$ cat config.mk
export PLATFORM = ihp-sg13g2
export DESIGN_NAME = rr_mux_arbiter
export DESIGN_NICKNAME = d
export VERILOG_FILES = /design/src/rtl/rr_mux_arbiter.sv
export SDC_FILE = /design/constraint.sdc
export NUM_CORES = 1
export LEC_CHECK = 0
export BUFFER_PORTS_ARGS = -buffer_cell sg13g2_buf_2
export CELL_PAD_IN_SITES_DETAIL_PLACEMENT = 1
export CELL_PAD_IN_SITES_GLOBAL_PLACEMENT = 1
export CORE_AREA = 17 17 104 149
export DETAILED_ROUTE_END_ITERATION = 10
export DIE_AREA = 0 0 121 166
export PLACE_DENSITY = 0.84
export SYNTH_ARGS = -nofsm -noshare
export SYNTH_HDL_FRONTEND = slang
export SYNTH_SLANG_ARGS = --single-unit
$ cat constraint.sdc
create_clock -name clk -period 3.17 [get_ports clk]
set_input_delay 0.317 -clock clk [delete_from_list [all_inputs] [get_ports clk]]
set_output_delay 0.317 -clock clk [all_outputs]
set_load 0.05 [all_outputs]
$ cat src/rtl/rr_mux_arbiter.sv
// Round-robin arbiter sharing one N_BITS-wide 8:1 mux between 8 requesters.
// A grant lasts up to MAX_HOLD accepted beats, or ends early when the granted
// requester drops its request. One IDLE cycle always separates two grants.
//
// Output handshake: Out_Valid/Out_Ready form a valid/ready pair; a beat moves
// on every cycle where both are high, and Ack strobes the granted requester in
// that same cycle. While Out_Valid is high and Out_Ready is low, all state is
// held and Out_Data stays stable.
module rr_mux_arbiter #(
   parameter int N_BITS   = 8,
   parameter int MAX_HOLD = 4
) (
   input  logic              clk,
   input  logic              reset,
   input  logic [7:0]        Request,
   input  logic [N_BITS-1:0] Data_0,
   input  logic [N_BITS-1:0] Data_1,
   input  logic [N_BITS-1:0] Data_2,
   input  logic [N_BITS-1:0] Data_3,
   input  logic [N_BITS-1:0] Data_4,
   input  logic [N_BITS-1:0] Data_5,
   input  logic [N_BITS-1:0] Data_6,
   input  logic [N_BITS-1:0] Data_7,
   input  logic              Out_Ready,
   output logic [7:0]        Grant,
   output logic [2:0]        Selector,
   output logic [N_BITS-1:0] Out_Data,
   output logic              Out_Valid,
   output logic [7:0]        Ack,
   output logic              Busy
);

   localparam int BW = (MAX_HOLD > 1) ? $clog2(MAX_HOLD) : 1;
   localparam logic [BW-1:0] LAST_BEAT = BW'(MAX_HOLD - 1);

   typedef enum logic {IDLE, GRANT} state_t;

   state_t      state_q, state_d;
   logic [2:0]  ptr_q, ptr_d;
   logic [BW-1:0] beat_q, beat_d;
   logic [7:0]  grant_q, grant_d;
   logic [2:0]  sel_q, sel_d;

   logic        pick_found;
   logic [2:0]  pick_idx;
   logic [2:0]  scan_idx;
   logic [N_BITS-1:0] mux_data;
   logic        out_valid;
   logic        xfer;

   // Rotating priority scan: first requester at or after the pointer wins.
   always_comb begin
      pick_found = 1'b0;
      pick_idx   = 3'd0;
      scan_idx   = 3'd0;
      for (int i = 0; i < 8; i++) begin
         scan_idx = ptr_q + 3'(i);
         if (!pick_found && Request[scan_idx]) begin
            pick_found = 1'b1;
            pick_idx   = scan_idx;
         end
      end
   end

   // Shared 8:1 data mux steered by the registered selector.
   always_comb begin
      mux_data = '0;
      case (sel_q)
         3'd0: mux_data = Data_0;
         3'd1: mux_data = Data_1;
         3'd2: mux_data = Data_2;
         3'd3: mux_data = Data_3;
         3'd4: mux_data = Data_4;
         3'd5: mux_data = Data_5;
         3'd6: mux_data = Data_6;
         default: mux_data = Data_7;
      endcase
   end

   // Output port: valid only while the granted requester still requests.
   always_comb begin
      out_valid = (state_q == GRANT) && Request[sel_q];
      xfer      = out_valid && Out_Ready;
      Out_Valid = out_valid;
      Out_Data  = out_valid ? mux_data : '0;
      Ack       = xfer ? grant_q : 8'd0;
   end

   // Next-state logic: arbitrate in IDLE, count beats and release in GRANT.
   always_comb begin
      state_d = state_q;
      ptr_d   = ptr_q;
      beat_d  = beat_q;
      grant_d = grant_q;
      sel_d   = sel_q;
      case (state_q)
         IDLE: begin
            if (pick_found) begin
               state_d = GRANT;
               grant_d = 8'd1 << pick_idx;
               sel_d   = pick_idx;
               beat_d  = '0;
            end
         end
         GRANT: begin
            if (!out_valid || (xfer && (beat_q == LAST_BEAT))) begin
               state_d = IDLE;
               ptr_d   = sel_q + 3'd1;
               grant_d = 8'd0;
               sel_d   = 3'd0;
               beat_d  = '0;
            end else if (xfer) begin
               beat_d = beat_q + 1'b1;
            end
         end
         default: begin
            state_d = IDLE;
            grant_d = 8'd0;
            sel_d   = 3'd0;
            beat_d  = '0;
         end
      endcase
   end

   // State registers; reset dominates and aborts any grant in progress.
   always_ff @(posedge clk) begin
      if (reset) begin
         state_q <= IDLE;
         ptr_q   <= 3'd0;
         beat_q  <= '0;
         grant_q <= 8'd0;
         sel_q   <= 3'd0;
      end else begin
         state_q <= state_d;
         ptr_q   <= ptr_d;
         beat_q  <= beat_d;
         grant_q <= grant_d;
         sel_q   <= sel_d;
      end
   end

   assign Grant    = grant_q;
   assign Selector = sel_q;
   assign Busy     = (state_q == GRANT);

endmodule

==> impl_metrics.json <==
{
  "worstMarginPinSlew_ps": 279,
  "n_antenna_cell": 0,
  "synthToLayoutAreaGrowth_pct": 22.1,
  "crit_type": "reg2reg",
  "maxSlewHeadroom_pct": 88.9,
  "vias": 2789,
  "final_util_pct": 49.1,
  "cp-start-kind": "register",
  "final_common_cell": "buf_2",
  "seq_power_share_pct": 38.3,
  "hold_depth": 2,
  "status": "finished clean",
  "r2r_start": "ptr_q[1]$_SDFFE_PP0P_",
  "track_usage_pct": 8.82,
  "cts-root-buf": "buf_4",
  "instances_no_fill": 452,
  "rr_worst_depth": 10,
  "final_nets": 526,
  "cts_resized": 0,
  "synth_cells": 324,
  "top_layer": "Metal4",
  "antenna_found_initial": 0,
  "postRouteAntennaNets": 0,
  "fin_crit_sh_pct": 71.0,
  "slew_violations": 0,
  "end_kind": "register",
  "finalWirelength_mm": 13.3,
  "switchingPower_uw": 312,
  "core_area_sq_um": 11100,
  "tap_cells": 0,
  "cts_max_level": 2,
  "power_uw": 873,
  "routabilityCongestion": 0.533,
  "drive_above_1_share_pct": 25.2,
  "final_cell_mix": "buf_2 (103), buf_1 (34), nor2_1 (30)",
  "comb_power_share_pct": 48.7,
  "clk_path_buf_depth": 2,
  "num-fill-cells": 866,
  "cts_setup_buffers": 0,
  "intPower_uw": 560,
  "num_rows": 34,
  "io_buffers": 103,
  "fin_crit_ps": 2250,
  "start_util_pct": 40.2,
  "wl_per_cell_um": 29.4,
  "hold-path-endpoint": "Grant[7]$_SDFFE_PP0P_",
  "synth-seq-cells": 17,
  "cts_sinks": 17,
  "final.setup.tns_ps": 0,
  "metal2_length_mm": 7.51,
  "grt_max_degree": 9,
  "die_w_um": 121,
  "cts.hold.buffers_added": 0,
  "critPathRequiredTime_ps": 3240,
  "rsz0062_at_grt": "no",
  "syn_area_per_cell_sq_um": 13.8,
  "syn_area_sq_um": 4460,
  "r2r_end": "Grant[4]$_SDFFE_PP0P_",
  "fanout_violations": 0,
  "metal4_length_um": 706,
  "wl_metal3_mm": 5.06,
  "synth_warnings": 1,
  "crit_path_max_fanout": 8,
  "ir_drop_mv": 2.43,
  "clkSlewWorstSetupHoldPaths_ps": 40,
  "ioPinCount": 104,
  "fin_area_sq_um": 5450,
  "yosysSeqAreaShare_pct": 18.7,
  "synth_cell_types": 36,
  "vias_per_cell": 6.17,
  "dpl_cell_area_sq_um": 5360,
  "grt_first_pass_wirelength_mm": 20.3,
  "fp.dieH_um": 166,
  "insertion_delay_ps": 190,
  "route.detailed.drc": 0,
  "placed_cells": 444,
  "hold_viol": 0,
  "drt_iter0_drc": 199,
  "setup_violations": 0,
  "grt_pass1_vias": 2931,
  "hold_start": "Grant[7]$_SDFFE_PP0P_",
  "hold_path.class": "reg2reg",
  "fin_skew_ps": 3.88,
  "cts_made_buffers": 5,
  "grt-ovfl-total": 0,
  "cts_tree": "built",
  "netSwitchingFraction_pct": 35.8,
  "hpwl_mm": 11.5,
  "drt_first_pass_iters": 4,
  "die_area_sq_um": 20100,
  "arrival_ps": 2320,
  "power.leakage_nw": 328,
  "drv_cap": 0,
  "fmax_ghz": 0.444,
  "clockPowerShare_pct": 13.1,
  "rrSetupSlack_ps": 920,
  "p_per_area_nw_per_um2": 160
}
## power groups by stage
stage	Combinational (mW)	Clock [mW]	Sequential, mW
3_3_place_gp	0.411	0	0.337
3_5_place_dp	0.422	0	0.338
5_1_grt	0.461	0.126	0.337
2_1_floorplan	0.301	0	0.352
4_1_cts	0.423	0.117	0.335
6_report	0.425	0.114	0.334
## Yosys cell counts, drive strengths merged
cell	count	area (sq um)
or4	1	14.5
nor4	4	65.3
a21o	12	152
xor2	1	14.5
mux2	22	399
tiehi	1	7.26
dfrbpq	17	833
and2	19	172
nand4	4	43.5
a22oi	10	108
nor2	32	240
nand3b	2	25.4
nor3	14	127
nand2b	6	54.4
o21ai	24	218
mux4	15	572
xnor2	1	14.5
and3	2	25.4
nor2b	22	200
a221oi	13	189
a21oi	24	223
nand2	18	131
or3	3	38.1
inv	9	54.4
buf	33	399
nand3	7	63.5
or2	7	63.5
and4	1	14.5
## cells by family after synthesis
kind of cell / share of synthesized area (%)
XOR/XNOR: 0.651
AO/OA/AOI/OAI: 20.0
flip-flops: 18.7
buffers and inverters: 10.2
other: 0.163
multiplexers: 21.8
AND/OR/NAND/NOR: 28.6
## worst max-delay path by stage
stage	startpoint	end	depth (start not counted)
after floorplan	Selector[0]$_SDFFE_PP0P_	Ack[0]	8
after global placement	ptr_q[1]$_SDFFE_PP0P_	Grant[6]$_SDFFE_PP0P_	10
after detailed placement	ptr_q[1]$_SDFFE_PP0P_	Grant[6]$_SDFFE_PP0P_	10
after CTS	ptr_q[1]$_SDFFE_PP0P_	Grant[4]$_SDFFE_PP0P_	10
after global routing	ptr_q[1]$_SDFFE_PP0P_	Grant[6]$_SDFFE_PP0P_	10
final	ptr_q[1]$_SDFFE_PP0P_	Grant[4]$_SDFFE_PP0P_	10
## metal layers
layer	vias to the layer above	global-route usage, %
Metal5	-	0
Metal3	84	11.4
Metal2	1262	24.4
Metal1	1443	-
Metal4	0	0.712
## through the flow
step	hold slack, ps	setup slack [ps]
4_1_cts	310	949
5_1_grt	321	688
6_report	302	920
2_1_floorplan	295	1250
3_5_place_dp	300	964
3_3_place_gp	294	1090
## state kept, by name (all words and copies together) (netlist names)
name      count
Busy          1
Grant         8
Selector      3
beat_q        2
ptr_q         3
## final cells by class
cell class | instances | area (sq um) | area share (%)
tie cells | 17 | 123 | 2.26
inverters | 9 | 54.4 | 0.999
clock inverters | 3 | 16.3 | 0.300
repair buffers | 137 | 1180 | 21.7
flip-flops and latches | 17 | 833 | 15.3
multi-input cells | 264 | 3170 | 58.1
clock buffers | 5 | 72.6 | 1.33
## critical path, stage by stage, from the launching register on
cell and delay, ps:
dfrbpq_1 270, buf_1 200, buf_1 210, mux2_1 220, a221oi_1 220, nor2_2 120, or2_1 140, a221oi_1 220
nand3_1 180, a221oi_1 210, a21o_1 150
Note: power is estimated with default switching activity, not from simulation.
